Note: the PDK is modified. The flow below ran on ASAP7 with modified .lib files, in which the cells' delays, pin capacitances and power were randomly rescaled. The results are therefore not those of the original ASAP7. The other PDK files (.lef, .gds, wire RC) are unchanged.

<file path="config.mk">
export PLATFORM = asap7
export DESIGN_NAME = speck_key_expander
export DESIGN_NICKNAME = d
export VERILOG_FILES = /design/src/rtl/speck_pkg.sv /design/src/rtl/speck_round.sv /design/src/rtl/speck_key_expander.sv
export SDC_FILE = /design/constraint.sdc
export NUM_CORES = 2
export LEC_CHECK = 0
export ABC_AREA = 1
export BUFFER_PORTS_ARGS = -buffer_cell BUFx2_ASAP7_75t_R
export CORE_MARGIN = 1.5
export CORE_UTILIZATION = 62
export CORNER = TC
export DETAILED_ROUTE_END_ITERATION = 12
export HOLD_SLACK_MARGIN = 10.0
export PLACE_DENSITY = 0.88
export SYNTH_ARGS = -nofsm -noshare
export SYNTH_HDL_FRONTEND = slang
export SYNTH_SLANG_ARGS = --single-unit
export TC_NLDM_LIB_FILES = /design/modified/asap7sc7p5t_AO_RVT_TT_nldm_211120.lib /design/modified/asap7sc7p5t_INVBUF_RVT_TT_nldm_220122.lib /design/modified/asap7sc7p5t_OA_RVT_TT_nldm_211120.lib /design/modified/asap7sc7p5t_SIMPLE_RVT_TT_nldm_211120.lib /design/modified/asap7sc7p5t_SEQ_RVT_TT_nldm_220123.lib
</file>
<file path="constraint.sdc">
# times in ps, capacitances in fF
create_clock -name clk -period 3680 [get_ports clk]
set_input_delay 920 -clock clk [delete_from_list [all_inputs] [get_ports clk]]
set_output_delay 920 -clock clk [all_outputs]
set_load 5 [all_outputs]
</file>
<file path="src/rtl/speck_pkg.sv">
// Speck shared definitions: default geometry of the 64/128 variant and the
// key-expander state encoding, common to the expander and the encryptor.
package speck_pkg;

    localparam int DEF_W      = 32;
    localparam int DEF_ROUNDS = 27;
    localparam int DEF_M      = 4;
    localparam int DEF_ALPHA  = 8;
    localparam int DEF_BETA   = 3;

    typedef enum logic {
        S_IDLE = 1'b0,
        S_RUN  = 1'b1
    } exp_state_t;

endpackage

</file>
<file path="src/rtl/speck_round.sv">
// One Speck round: x' = (ROR(x,ALPHA) + y) ^ k ; y' = ROL(y,BETA) ^ x'.
// Shared by the encryptor datapath and the key expander.
module speck_round
    import speck_pkg::*;
#(
    parameter int W     = DEF_W,
    parameter int ALPHA = DEF_ALPHA,
    parameter int BETA  = DEF_BETA
) (
    input  logic [W-1:0] x_in,
    input  logic [W-1:0] y_in,
    input  logic [W-1:0] k_in,
    output logic [W-1:0] x_out,
    output logic [W-1:0] y_out
);

    logic [W-1:0] x_ror;
    logic [W-1:0] y_rol;

    always_comb begin
        x_ror = (x_in >> ALPHA) | (x_in << (W - ALPHA));
        y_rol = (y_in << BETA) | (y_in >> (W - BETA));
        x_out = (x_ror + y_in) ^ k_in;
        y_out = y_rol ^ x_out;
    end

endmodule

</file>
<file path="src/rtl/speck_key_expander.sv">
// Speck key schedule: one round key per clock into a registered rk_flat bank
// that feeds the encryptor directly; done pulses when the last slot lands.
module speck_key_expander
    import speck_pkg::*;
#(
    parameter int W      = DEF_W,
    parameter int ROUNDS = DEF_ROUNDS,
    parameter int M      = DEF_M,
    parameter int ALPHA  = DEF_ALPHA,
    parameter int BETA   = DEF_BETA
) (
    input  logic                clk,
    input  logic                rst,
    input  logic                start,
    input  logic [W*M-1:0]      key,
    output logic [W*ROUNDS-1:0] rk_flat,
    output logic                busy,
    output logic                done,
    output logic                rk_valid
);

    // One spare bit so the counter can hold ROUNDS-1 without wrapping.
    localparam int             IW     = $clog2(ROUNDS) + 1;
    localparam logic [IW-1:0]  LAST_I = IW'(ROUNDS > 1 ? ROUNDS - 2 : 0);

    exp_state_t            state;
    exp_state_t            next_state;
    logic [W-1:0]          k;
    logic [M-2:0][W-1:0]   l_q;
    logic [IW-1:0]         i;
    logic [W-1:0]          round_idx;
    logic [W-1:0]          lnew;
    logic [W-1:0]          knew;
    logic                  accept;
    logic                  last_step;

    speck_round #(
        .W     (W),
        .ALPHA (ALPHA),
        .BETA  (BETA)
    ) u_round (
        .x_in  (l_q[0]),
        .y_in  (k),
        .k_in  (round_idx),
        .x_out (lnew),
        .y_out (knew)
    );

    // NOTE: sequential state is written with non-blocking assignments only.
    always_ff @(posedge clk or posedge rst) begin
        if (rst) state <= S_IDLE;
        else     state <= next_state;
    end

    // NOTE: every combinational output gets a default first, so no latch is inferred.
    always_comb begin
        next_state = state;
        case (state)
            S_IDLE: if (start && ROUNDS > 1) next_state = S_RUN;
            S_RUN:  if (i == LAST_I)        next_state = S_IDLE;
            default: next_state = S_IDLE;
        endcase
    end

    always_comb begin
        busy      = (state == S_RUN);
        accept    = (state == S_IDLE) && start;
        last_step = (state == S_RUN) && (i == LAST_I);
        round_idx = W'(i);
    end

    // NOTE: rk_flat is a flop bank rather than a RAM, so it takes the async clear.
    always_ff @(posedge clk or posedge rst) begin
        if (rst) begin
            rk_flat  <= '0;
            k        <= '0;
            l_q      <= '0;
            i        <= '0;
            done     <= 1'b0;
            rk_valid <= 1'b0;
        end else if (accept) begin
            rk_flat[W-1:0] <= key[W-1:0];
            k              <= key[W-1:0];
            for (int j = 0; j < M - 1; j++) l_q[j] <= key[(j+1)*W +: W];
            i        <= '0;
            done     <= (ROUNDS == 1);
            rk_valid <= (ROUNDS == 1);
        end else if (state == S_RUN) begin
            k <= knew;
            for (int j = 0; j < M - 2; j++) l_q[j] <= l_q[j+1];
            l_q[M-2] <= lnew;
            rk_flat[(int'(i) + 1) * W +: W] <= knew;
            i        <= i + 1'b1;
            done     <= last_step;
            rk_valid <= last_step;
        end else begin
            done <= 1'b0;
        end
    end

endmodule

</file>
<file path="asap7_excerpts/config.mk">
# Excerpt of asap7/config.mk
# A value set with ?= is a default, which the design's own settings replace.
export DONT_USE_CELLS          = *x1p*_ASAP7* *xp*_ASAP7*
export DONT_USE_CELLS          += SDF* ICG*
export PLACE_DENSITY ?= 0.60
export MIN_ROUTING_LAYER       ?= M2
export MIN_CLK_ROUTING_LAYER   ?= M4
export MAX_ROUTING_LAYER       ?= M7
</file>
<file path="asap7_excerpts/tech.lef">
# Excerpt of asap7/lef/asap7_tech_1x_201209.lef
LAYER M2
  TYPE ROUTING ;
  DIRECTION HORIZONTAL ;
  WIDTH 0.018 ;
  PITCH 0.045 0.036 ;
END M2
LAYER M3
  TYPE ROUTING ;
  DIRECTION VERTICAL ;
  PITCH 0.036 ;
  WIDTH 0.018 ;
END M3
LAYER M4
  TYPE ROUTING ;
  DIRECTION HORIZONTAL ;
  PITCH 0.048 ;
  WIDTH 0.024 ;
END M4
LAYER M5
  TYPE ROUTING ;
  DIRECTION VERTICAL ;
  PITCH 0.048 ;
  WIDTH 0.024 ;
END M5
LAYER M6
  TYPE ROUTING ;
  DIRECTION HORIZONTAL ;
  PITCH 0.064 ;
  WIDTH 0.032 ;
END M6
LAYER M7
  TYPE ROUTING ;
  DIRECTION VERTICAL ;
  PITCH 0.064 ;
  WIDTH 0.032 ;
  TYPE ROUTING ;
  DIRECTION VERTICAL ;
END M7
# Excerpt of asap7/lef/asap7sc7p5t_28_R_1x_220121a.lef
SITE asap7sc7p5t
  CLASS CORE ;
  SIZE 0.054 BY 0.270 ;
END asap7sc7p5t
</file>
<file path="asap7_excerpts/setRC.tcl">
# Excerpt of asap7/setRC.tcl
# Resistance in kohm and capacitance in fF, per um of wire. Final timing uses extracted values instead.
set_layer_rc -layer M2 -resistance 4.62311E-02 -capacitance 1.84542E-01
set_layer_rc -layer M3 -resistance 3.63251E-02 -capacitance 1.53955E-01
set_layer_rc -layer M4 -resistance 2.03083E-02 -capacitance 1.89434E-01
set_layer_rc -layer M5 -resistance 1.93005E-02 -capacitance 1.71593E-01
set_layer_rc -layer M6 -resistance 1.18619E-02 -capacitance 1.76146E-01
set_layer_rc -layer M7 -resistance 1.25311E-02 -capacitance 1.47030E-01
set_wire_rc -signal -resistance 3.23151E-02 -capacitance 1.73323E-01
set_wire_rc -clock -resistance 5.13971E-02 -capacitance 1.44549E-01
</file>
<file path="asap7_excerpts/modified/cells.lib">
/* modified .lib (not the original values) */
/* An excerpt, not the whole library; the values are the modified ones that the flow read. Cells:
   for some kinds of gate, the type with the most total area after synthesis. It also covers part of
   the worst setup path after synthesis. Some of that path's arcs have their delay table, with only
   the index points near the path's slews and loads. The other tables are samples, cut to their
   first index points. Units and nominal conditions, the same in each file, are given once. Other
   cells, attributes and tables are omitted. */
/* /design/modified/asap7sc7p5t_AO_RVT_TT_nldm_211120.lib (modified) */
library (asap7sc7p5t_AO_RVT_TT_nldm_211120) {
  delay_model : table_lookup;
  capacitive_load_unit (1,ff);
  leakage_power_unit : "1pW";
  time_unit : "1ps";
  voltage_unit : "1V";
  input_threshold_pct_fall : 50;
  input_threshold_pct_rise : 50;
  nom_voltage : 0.7;
  output_threshold_pct_fall : 50;
  output_threshold_pct_rise : 50;
  slew_lower_threshold_pct_fall : 10;
  slew_lower_threshold_pct_rise : 10;
  slew_upper_threshold_pct_fall : 90;
  slew_upper_threshold_pct_rise : 90;
  lu_table_template (delay_template_7x7_x1) {
    variable_1 : input_net_transition;
    variable_2 : total_output_net_capacitance;
  }
  cell (AO21x1_ASAP7_75t_R) {
    area : 0.08748;
    leakage_power () {
      value : 292.413;
    }
    pin (Y) {
      direction : output;
      function : "(A1 * A2) + (B)";
      timing () {
        related_pin : "A1";
        timing_sense : positive_unate;
        timing_type : combinational;
        cell_rise (delay_template_7x7_x1) {
          index_1 ("5, 10");
          index_2 ("0.72, 1.44, 2.88");
          values ( \
            "20.6991, 24.7617, 32.1441", \
            "22.0744, 26.1352, 33.5107" \
          );
        }
      }
    }
    pin (A1) {
      direction : input;
      capacitance : 0.533784;
      rise_capacitance : 0.533784;
      fall_capacitance : 0.52558;
    }
    pin (A2) {
      direction : input;
      capacitance : 0.547219;
      rise_capacitance : 0.547219;
      fall_capacitance : 0.546826;
    }
    pin (B) {
      direction : input;
      capacitance : 0.547908;
      rise_capacitance : 0.54193;
      fall_capacitance : 0.547908;
    }
  }
}
/* /design/modified/asap7sc7p5t_INVBUF_RVT_TT_nldm_220122.lib (modified) */
library (asap7sc7p5t_INVBUF_RVT_TT_nldm_211120) {
  lu_table_template (delay_template_7x7_x1) {
    variable_1 : input_net_transition;
    variable_2 : total_output_net_capacitance;
  }
  cell (BUFx2_ASAP7_75t_R) {
    area : 0.0729;
    leakage_power () {
      value : 238.745;
    }
    pin (Y) {
      direction : output;
      function : "A";
      timing () {
        related_pin : "A";
        timing_sense : positive_unate;
        timing_type : combinational;
        cell_rise (delay_template_7x7_x1) {
          index_1 ("10, 20, 40");
          index_2 ("2.88, 5.76, 11.52, 23.04");
          values ( \
            "21.3344, 27.2457, 38.2929, 60.2095", \
            "24.4944, 30.2737, 41.3183, 63.2802", \
            "29.7984, 35.638, 46.7298, 68.6354" \
          );
        }
        cell_fall (delay_template_7x7_x1) {
          index_1 ("5, 10, 20");
          index_2 ("2.88, 5.76");
          values ( \
            "20.657, 25.7093", \
            "22.2957, 27.3486", \
            "25.7463, 30.7349" \
          );
        }
      }
    }
    pin (A) {
      direction : input;
      capacitance : 0.390024;
      rise_capacitance : 0.390024;
      fall_capacitance : 0.389988;
    }
  }
  cell (INVx1_ASAP7_75t_R) {
    area : 0.04374;
    leakage_power () {
      value : 57.8094;
    }
    pin (Y) {
      direction : output;
      function : "!A";
    }
    pin (A) {
      direction : input;
      capacitance : 0.458747;
      rise_capacitance : 0.458747;
      fall_capacitance : 0.458539;
    }
  }
  cell (INVx2_ASAP7_75t_R) {
    area : 0.05832;
    pin (Y) {
      direction : output;
      function : "!A";
      timing () {
        related_pin : "A";
        timing_sense : negative_unate;
        timing_type : combinational;
        cell_rise (delay_template_7x7_x1) {
          index_1 ("10, 20");
          index_2 ("5.76, 11.52");
          values ( \
            "15.5855, 26.1021", \
            "19.1181, 29.5439" \
          );
        }
      }
    }
    pin (A) {
      direction : input;
      capacitance : 0.882679;
      rise_capacitance : 0.882679;
      fall_capacitance : 0.881791;
    }
  }
}
/* /design/modified/asap7sc7p5t_OA_RVT_TT_nldm_211120.lib (modified) */
library (asap7sc7p5t_OA_RVT_TT_nldm_211120) {
  lu_table_template (delay_template_7x7_x1) {
    variable_1 : input_net_transition;
    variable_2 : total_output_net_capacitance;
  }
  power_lut_template (power_template_7x7_x1) {
    variable_1 : input_transition_time;
    variable_2 : total_output_net_capacitance;
  }
  cell (OAI21x1_ASAP7_75t_R) {
    area : 0.11664;
    leakage_power () {
      value : 341.807;
    }
    pin (Y) {
      direction : output;
      function : "(!A1 * !A2) + (!B)";
      timing () {
        related_pin : "A1";
        timing_sense : negative_unate;
        timing_type : combinational;
        cell_rise (delay_template_7x7_x1) {
          index_1 ("5, 10, 20");
          index_2 ("0.72, 1.44, 2.88");
          values ( \
            "6.92217, 8.83154, 12.6209", \
            "7.93856, 9.86709, 13.6804", \
            "10.0468, 12.0754, 15.902" \
          );
        }
      }
      internal_power () {
        related_pin : "B";
        when : "(!A1 * A2)";
        rise_power (power_template_7x7_x1) {
          index_1 ("5, 10, 20");
          index_2 ("0.72, 1.44, 2.88");
          values ( \
            "0.540625, 0.546432, 0.555762", \
            "0.524878, 0.535394, 0.539217", \
            "0.518035, 0.521108, 0.533232" \
          );
        }
      }
    }
    pin (A1) {
      direction : input;
      capacitance : 0.88992;
      rise_capacitance : 0.88992;
      fall_capacitance : 0.87764;
    }
    pin (A2) {
      direction : input;
      capacitance : 0.761998;
      rise_capacitance : 0.761998;
      fall_capacitance : 0.761938;
    }
    pin (B) {
      direction : input;
      capacitance : 1.00055;
      rise_capacitance : 0.99884;
      fall_capacitance : 1.00055;
    }
  }
}
/* /design/modified/asap7sc7p5t_SIMPLE_RVT_TT_nldm_211120.lib (modified) */
library (asap7sc7p5t_SIMPLE_RVT_TT_nldm_211120) {
  lu_table_template (delay_template_7x7_x1) {
    variable_1 : input_net_transition;
    variable_2 : total_output_net_capacitance;
  }
  power_lut_template (power_template_7x7_x1) {
    variable_1 : input_transition_time;
    variable_2 : total_output_net_capacitance;
  }
  cell (AND3x1_ASAP7_75t_R) {
    area : 0.08748;
    leakage_power () {
      value : 190.436;
    }
    pin (Y) {
      direction : output;
      function : "(A * B * C)";
      timing () {
        related_pin : "A";
        timing_sense : positive_unate;
        timing_type : combinational;
        cell_rise (delay_template_7x7_x1) {
          index_1 ("5, 10");
          index_2 ("0.72, 1.44");
          values ( \
            "19.4938, 22.8602", \
            "20.6471, 24.0555" \
          );
        }
      }
    }
    pin (A) {
      direction : input;
      capacitance : 0.471804;
      rise_capacitance : 0.471282;
      fall_capacitance : 0.471804;
    }
    pin (B) {
      direction : input;
      capacitance : 0.442412;
      rise_capacitance : 0.442412;
      fall_capacitance : 0.432881;
    }
    pin (C) {
      direction : input;
      capacitance : 0.441832;
      rise_capacitance : 0.441832;
      fall_capacitance : 0.431422;
    }
  }
  cell (FAx1_ASAP7_75t_R) {
    area : 0.20412;
    leakage_power () {
      value : 418.012;
    }
    pin (CON) {
      direction : output;
      function : "(!A * !B) + (!A * !CI) + (!B * !CI)";
      timing () {
        related_pin : "A";
        timing_sense : negative_unate;
        timing_type : combinational;
        cell_rise (delay_template_7x7_x1) {
          index_1 ("5, 10, 20");
          index_2 ("0.72, 1.44, 2.88");
          values ( \
            "23.7037, 30.6571, 44.4879", \
            "25.6782, 32.698, 46.5118", \
            "29.2112, 36.2222, 50.091" \
          );
        }
      }
    }
    pin (SN) {
      direction : output;
      function : "(A * B * !CI) + (A * !B * CI) + (!A * B * CI) + (!A * !B * !CI)";
    }
    pin (A) {
      direction : input;
      capacitance : 1.37022;
      rise_capacitance : 1.36747;
      fall_capacitance : 1.37022;
    }
    pin (B) {
      direction : input;
      capacitance : 1.49753;
      rise_capacitance : 1.49689;
      fall_capacitance : 1.49753;
    }
    pin (CI) {
      direction : input;
      capacitance : 1.12084;
      rise_capacitance : 1.11922;
      fall_capacitance : 1.12084;
    }
  }
  cell (NAND2x1_ASAP7_75t_R) {
    area : 0.08748;
    leakage_power () {
      value : 129.554;
    }
    pin (Y) {
      direction : output;
      function : "(!A) + (!B)";
      timing () {
        related_pin : "A";
        timing_sense : negative_unate;
        timing_type : combinational;
        cell_rise (delay_template_7x7_x1) {
          index_1 ("5, 10");
          index_2 ("0.72, 1.44");
          values ( \
            "7.78283, 10.006", \
            "9.06937, 11.3655" \
          );
        }
      }
      internal_power () {
        related_pin : "B";
        rise_power (power_template_7x7_x1) {
          index_1 ("5, 10");
          index_2 ("0.72, 1.44");
          values ( \
            "0.219101, 0.227817", \
            "0.210482, 0.21731" \
          );
        }
      }
    }
    pin (A) {
      direction : input;
      capacitance : 0.980281;
      rise_capacitance : 0.980281;
      fall_capacitance : 0.944431;
    }
    pin (B) {
      direction : input;
      capacitance : 0.980428;
      rise_capacitance : 0.978955;
      fall_capacitance : 0.980428;
    }
  }
  cell (NOR2x1_ASAP7_75t_R) {
    area : 0.08748;
    leakage_power () {
      value : 104.22;
    }
    pin (Y) {
      direction : output;
      function : "(!A * !B)";
      timing () {
        related_pin : "A";
        timing_sense : negative_unate;
        timing_type : combinational;
        cell_rise (delay_template_7x7_x1) {
          index_1 ("5, 10");
          index_2 ("0.72, 1.44, 2.88");
          values ( \
            "6.55228, 8.53302, 12.4351", \
            "7.6138, 9.61018, 13.5326" \
          );
        }
      }
    }
    pin (A) {
      direction : input;
      capacitance : 0.841142;
      rise_capacitance : 0.809544;
      fall_capacitance : 0.841142;
    }
    pin (B) {
      direction : input;
      capacitance : 0.854431;
      rise_capacitance : 0.854431;
      fall_capacitance : 0.852356;
    }
  }
  cell (OR3x1_ASAP7_75t_R) {
    area : 0.08748;
    leakage_power () {
      value : 113.604;
    }
    pin (Y) {
      direction : output;
      function : "(A) + (B) + (C)";
      timing () {
        related_pin : "A";
        timing_sense : positive_unate;
        timing_type : combinational;
        cell_rise (delay_template_7x7_x1) {
          index_1 ("5, 10");
          index_2 ("0.72, 1.44, 2.88");
          values ( \
            "12.1073, 14.8921, 20.1844", \
            "13.6322, 16.4118, 21.7124" \
          );
        }
      }
    }
    pin (A) {
      direction : input;
      capacitance : 0.496868;
      rise_capacitance : 0.496868;
      fall_capacitance : 0.495106;
    }
    pin (B) {
      direction : input;
      capacitance : 0.464572;
      rise_capacitance : 0.455064;
      fall_capacitance : 0.464572;
    }
    pin (C) {
      direction : input;
      capacitance : 0.464812;
      rise_capacitance : 0.454417;
      fall_capacitance : 0.464812;
    }
  }
  cell (TIEHIx1_ASAP7_75t_R) {
    area : 0.04374;
    leakage_power () {
      value : 1.33279;
    }
    pin (H) {
      direction : output;
      function : "1";
    }
  }
  cell (XOR2x2_ASAP7_75t_R) {
    area : 0.16038;
    leakage_power () {
      value : 423.552;
    }
    pin (Y) {
      direction : output;
      function : "(A * !B) + (!A * B)";
      timing () {
        related_pin : "A";
        timing_sense : positive_unate;
        timing_type : combinational;
        when : "!B";
        cell_rise (delay_template_7x7_x1) {
          index_1 ("5, 10, 20");
          index_2 ("1.44, 2.88, 5.76");
          values ( \
            "28.2207, 33.0068, 41.2094", \
            "29.6986, 34.4814, 42.6839", \
            "32.4388, 37.1994, 45.3732" \
          );
        }
      }
    }
    pin (A) {
      direction : input;
      capacitance : 0.718253;
      rise_capacitance : 0.654535;
      fall_capacitance : 0.718253;
    }
    pin (B) {
      direction : input;
      capacitance : 0.758184;
      rise_capacitance : 0.758184;
      fall_capacitance : 0.752183;
    }
  }
}
/* /design/modified/asap7sc7p5t_SEQ_RVT_TT_nldm_220123.lib (modified) */
library (asap7sc7p5t_SEQ_RVT_TT_nldm_220123) {
  lu_table_template (delay_template_7x7) {
    variable_1 : input_net_transition;
    variable_2 : total_output_net_capacitance;
  }
  power_lut_template (passive_power_template_7x1) {
    variable_1 : input_transition_time;
  }
  cell (DFFASRHQNx1_ASAP7_75t_R) {
    area : 0.37908;
    leakage_power () {
      value : 479.001;
    }
    pin (QN) {
      direction : output;
      function : "IQN";
      timing () {
        related_pin : "CLK";
        timing_sense : non_unate;
        timing_type : rising_edge;
        cell_fall (delay_template_7x7) {
          index_1 ("5, 10");
          index_2 ("0.72, 1.44");
          values ( \
            "35.5751, 39.5304", \
            "36.7389, 40.7034" \
          );
        }
      }
    }
    pin (CLK) {
      direction : input;
      capacitance : 0.328658;
      rise_capacitance : 0.328658;
      fall_capacitance : 0.327378;
      internal_power () {
        when : "(!D * !RESETN * !SETN * !QN)";
        rise_power (passive_power_template_7x1) {
          index_1 ("5, 10");
          values ( \
            "0.413872, 0.409367" \
          );
        }
      }
    }
    pin (D) {
      direction : input;
      capacitance : 0.398792;
      rise_capacitance : 0.398792;
      fall_capacitance : 0.396716;
    }
    pin (RESETN) {
      direction : input;
      capacitance : 0.525251;
      rise_capacitance : 0.525251;
      fall_capacitance : 0.5235;
    }
    pin (SETN) {
      direction : input;
      capacitance : 0.766409;
      rise_capacitance : 0.76484;
      fall_capacitance : 0.766409;
    }
    ff (IQN,IQNN) {
      clear : "!SETN";
      clocked_on : "CLK";
      next_state : "!D";
      preset : "!RESETN";
    }
  }
}
</file>
The following results are with the modified .lib, not the original.
== Cells and area after synthesis, for the excerpt's cell types ==
{| class="wikitable"
|+ Cells by type
! cell !! number !! total area (um^2)
|-
| DFFASRHQNx1 || 1001 || 379.459
|-
| OAI21x1 || 761 || 88.763
|-
| NAND2x1 || 910 || 79.607
|-
| INVx1 || 1647 || 72.040
|-
| NOR2x1 || 296 || 25.894
|-
| BUFx2 || 175 || 12.758
|-
| AO21x1 || 121 || 10.585
|-
| INVx2 || 108 || 6.299
|-
| AND3x1 || 46 || 4.024
|-
| XOR2x2 || 20 || 3.208
|-
| OR3x1 || 14 || 1.225
|-
| FAx1 || 1 || 0.204
|-
| TIEHIx1 || 1 || 0.044
|-
| other types (26) || 506 || 58.612
|-
| total || 5607 || 742.720
|}

== Slew, load and delay along the worst setup path after synthesis ==
No wires, ideal clock.

* Kind: register to output
* Clock arrival at the launching flip-flop: 0.0 ps

{| class="wikitable"
|+ Arcs
! cell !! timing arc !! transitions !! slew at the input (ps) !! load (fF) !! cell delay (ps) !! arrival at the output (ps)
|-
| DFFASRHQNx1 || CLK to QN || rise to fall || 0.0 || 0.39 || 32.6 || 32.6
|-
| BUFx2 || A to Y || fall to fall || 12.4 || 4.74 || 26.4 || 59.0
|-
| INVx2 || A to Y || fall to rise || 19.5 || 6.01 || 19.4 || 78.4
|-
| BUFx2 || A to Y || rise to rise || 27.1 || 5.11 || 30.9 || 109.3
|-
| BUFx2 || A to Y || rise to rise || 25.4 || 15.67 || 50.7 || 159.9
|}

* Data arrival time: 159.9 ps
* Required time: 2760.0 ps
* Setup slack: 2600.1 ps

The following results are with the modified .lib, not the original.
==> results_dict.tcl <==
set metrics [dict create \
    numCtsBuffers 57 \
    syn-cell-area_um2 743 \
    ys_types 39 \
    clk_latency_ps 102 \
    setup_tns_ps 0 \
    finalNetCount 7566 \
    grt_max_degree 135 \
    hold_violations 0 \
    path_class "in2async" \
    core_area_um2 1190 \
    grt_overflow_total 0 \
    die_x_um 37.6 \
    htreeDepth 2 \
    cts.path.max_buffers 3 \
    area_growth_pct 17.7 \
    fin_crit_ps 1296 \
    r2r_slack_ps 3227 \
    ys.flop_type "DFFASRHQNx1" \
    critical_path_required_ps 3790 \
    clock_sinks 1001 \
    min_period_over_period_pct 35.2 \
    hold_path_class "reg2reg" \
    drv_slew 0 \
    wirelength_um 21700 \
    synth_top_cell_area_share_pct 51.1 \
    hold-path-cell-count 1 \
    endpoint_kind "asynchronous set/reset pin" \
    cts_setup_buffers 0 \
    io_buffers 997 \
    synth.area.top_cells "DFFASRHQNx1, OAI21x1, NAND2x1" \
    antenna_left 0 \
    root_buffer "BUFx8" \
    final.setup_skew_ps 13.0 \
    r2r-end "rk_flat[129]$_DFFE_PP0P_" \
    worstRegToRegCells 9 \
    grt_pass1_vias 48684 \
    hold_buffers 0 \
    clkTransAtPathRegs_ps 13 \
    synth.avg_cell_area_um2 0.132 \
    die-area_um2 1410 \
    worstMarginPinSlew_ps 309 \
    synth_seq_area_share_pct 51.1 \
    mostFrequentLayoutCells "INVx1, BUFx2, DFFASRHQNx1, TIEHIx1, NAND2x1" \
    status "complete, no violations" \
    max_freq_mhz 772 \
    gr-usage-all-layers_pct 18.0 \
    cp_max_fo 134 \
    layout_commonest_cell "INVx1" \
    routed_via_density 7.10 \
    holdPathEnd "l_q[94]$_DFFE_PP0P_" \
    crit_start "rst" \
    min_from "l_q[94]$_DFFE_PP0P_" \
    ios 998 \
    firstDrtPassIters 6 \
    synth_warnings 1 \
    synth-seq-cells 1001 \
    arrival_ps 1405 \
    layout-drive-gt1-share_pct 20.9 \
    postSynthCellCount 5607 \
    rsz0062_at_grt "no" \
    die-height_um 37.6 \
    diodes 0 \
    reg2reg_from "k[0]$_DFFE_PP0P_" \
    yosysTopAreaCell "DFFASRHQNx1" \
    cts_resized 0 \
    cp-start-kind "primary input" \
    max-slew-margin-rel_pct 3.55 \
    cap_violations 0 \
    fin_hold_ws_ps 38.6 \
    synth-async-reset-ratio_pct 100 \
    route.vias.total 55362 \
    post_drt_wl_per_cell_um 2.79 \
    cts_tree "done" \
    start_util_pct 62.7 \
    drtIter0Drc 1735 \
    grt_pass1_wl_um 30800 \
    dpl.hpwl_um 16200 \
    drcViolationCount 0 \
    setup_viol 0 \
    rows 127 \
    gp_congestion 0.625 \
]
## worst max-delay path: stages
cell    delay (ps)
BUFx2           17
INVx4           40
BUFx3          100
BUFx6f          54
BUFx6f          85
## metrics by stage
| stage | cells | util (%) | worst slack (ps) | area (um^2) |
|---|---|---|---|---|
| after detailed placement | 7693 | 71.7 | 2352 | 849 |
| after CTS | 7800 | 73.8 | 2458 | 874 |
| after floorplan | 6607 | - | 904 | 786 |
| after global routing | 7800 | 73.8 | 2384 | 874 |
| after global placement | 7693 | 71.7 | 2355 | 849 |
| final | 7800 | 73.8 | 2384 | 874 |
## Yosys cell counts, drive strengths merged, types with 19 or more instances
cell type  instances
DFFASRHQN       1001
NOR2             304
OAI21            761
OA21             200
AND3              47
NOR3              23
AND2              19
AO22              32
XOR2              26
AO21             121
AO221             55
NAND2            921
BUF              282
INV             1767
## final cells by class
cell class / instances / area [um^2]
Clock buffer: 81 / 21.9
Clock inverter: 26 / 2.84
Fill cell: 5445 / 311
Inverter: 1767 / 79.5
Multi-Input combinational cell: 2556 / 260
Sequential cell: 1001 / 379
Tap cell: 318 / 9.27
Tie cell: 1001 / 43.8
Timing Repair Buffer: 1050 / 77.6
## worst max path at each step
stage,slack (ps),cells past startpoint,endpoint
finish,2384,5,l_q[28]$_DFFE_PP0P_
global route,2384,5,l_q[44]$_DFFE_PP0P_
CTS,2458,5,l_q[39]$_DFFE_PP0P_
detailed placement,2352,5,l_q[78]$_DFFE_PP0P_
global placement,2355,5,l_q[47]$_DFFE_PP0P_
floorplan,904,1,busy$_DFF_PP0_
## sequential cells by signal, indices dropped and copies added, names as in the netlist
name and cells:
rk_flat 864, l_q 96, k 32, i 6, busy 1, done 1
rk_valid 1
## routing by layer
metal  vias up  wire length (um)  track usage, %
M2       29664              5580            38.3
M1       18895                 -               -
M4         894              4250            7.57
M3        5891             10700            37.6
M6           2                15               0
M7           -                 0               0
M5          16              1170            5.02
## cells by family after synthesis
group | count (synthesis) | synth area share (%)
buffers and inverters | 2049 | 13.9
xor gates and xnor gates | 29 | 0.638
AOI/OAI and AO/OA | 1194 | 18.2
and+or+nand+nor | 1332 | 16.1
DFF | 1001 | 51.1
adders and majority gates | 1 | 0.0275
other | 1 | 0.00589
Power is not shown: default switching activity piles up to over one toggle a cycle in this logic, so the estimate is an artifact.
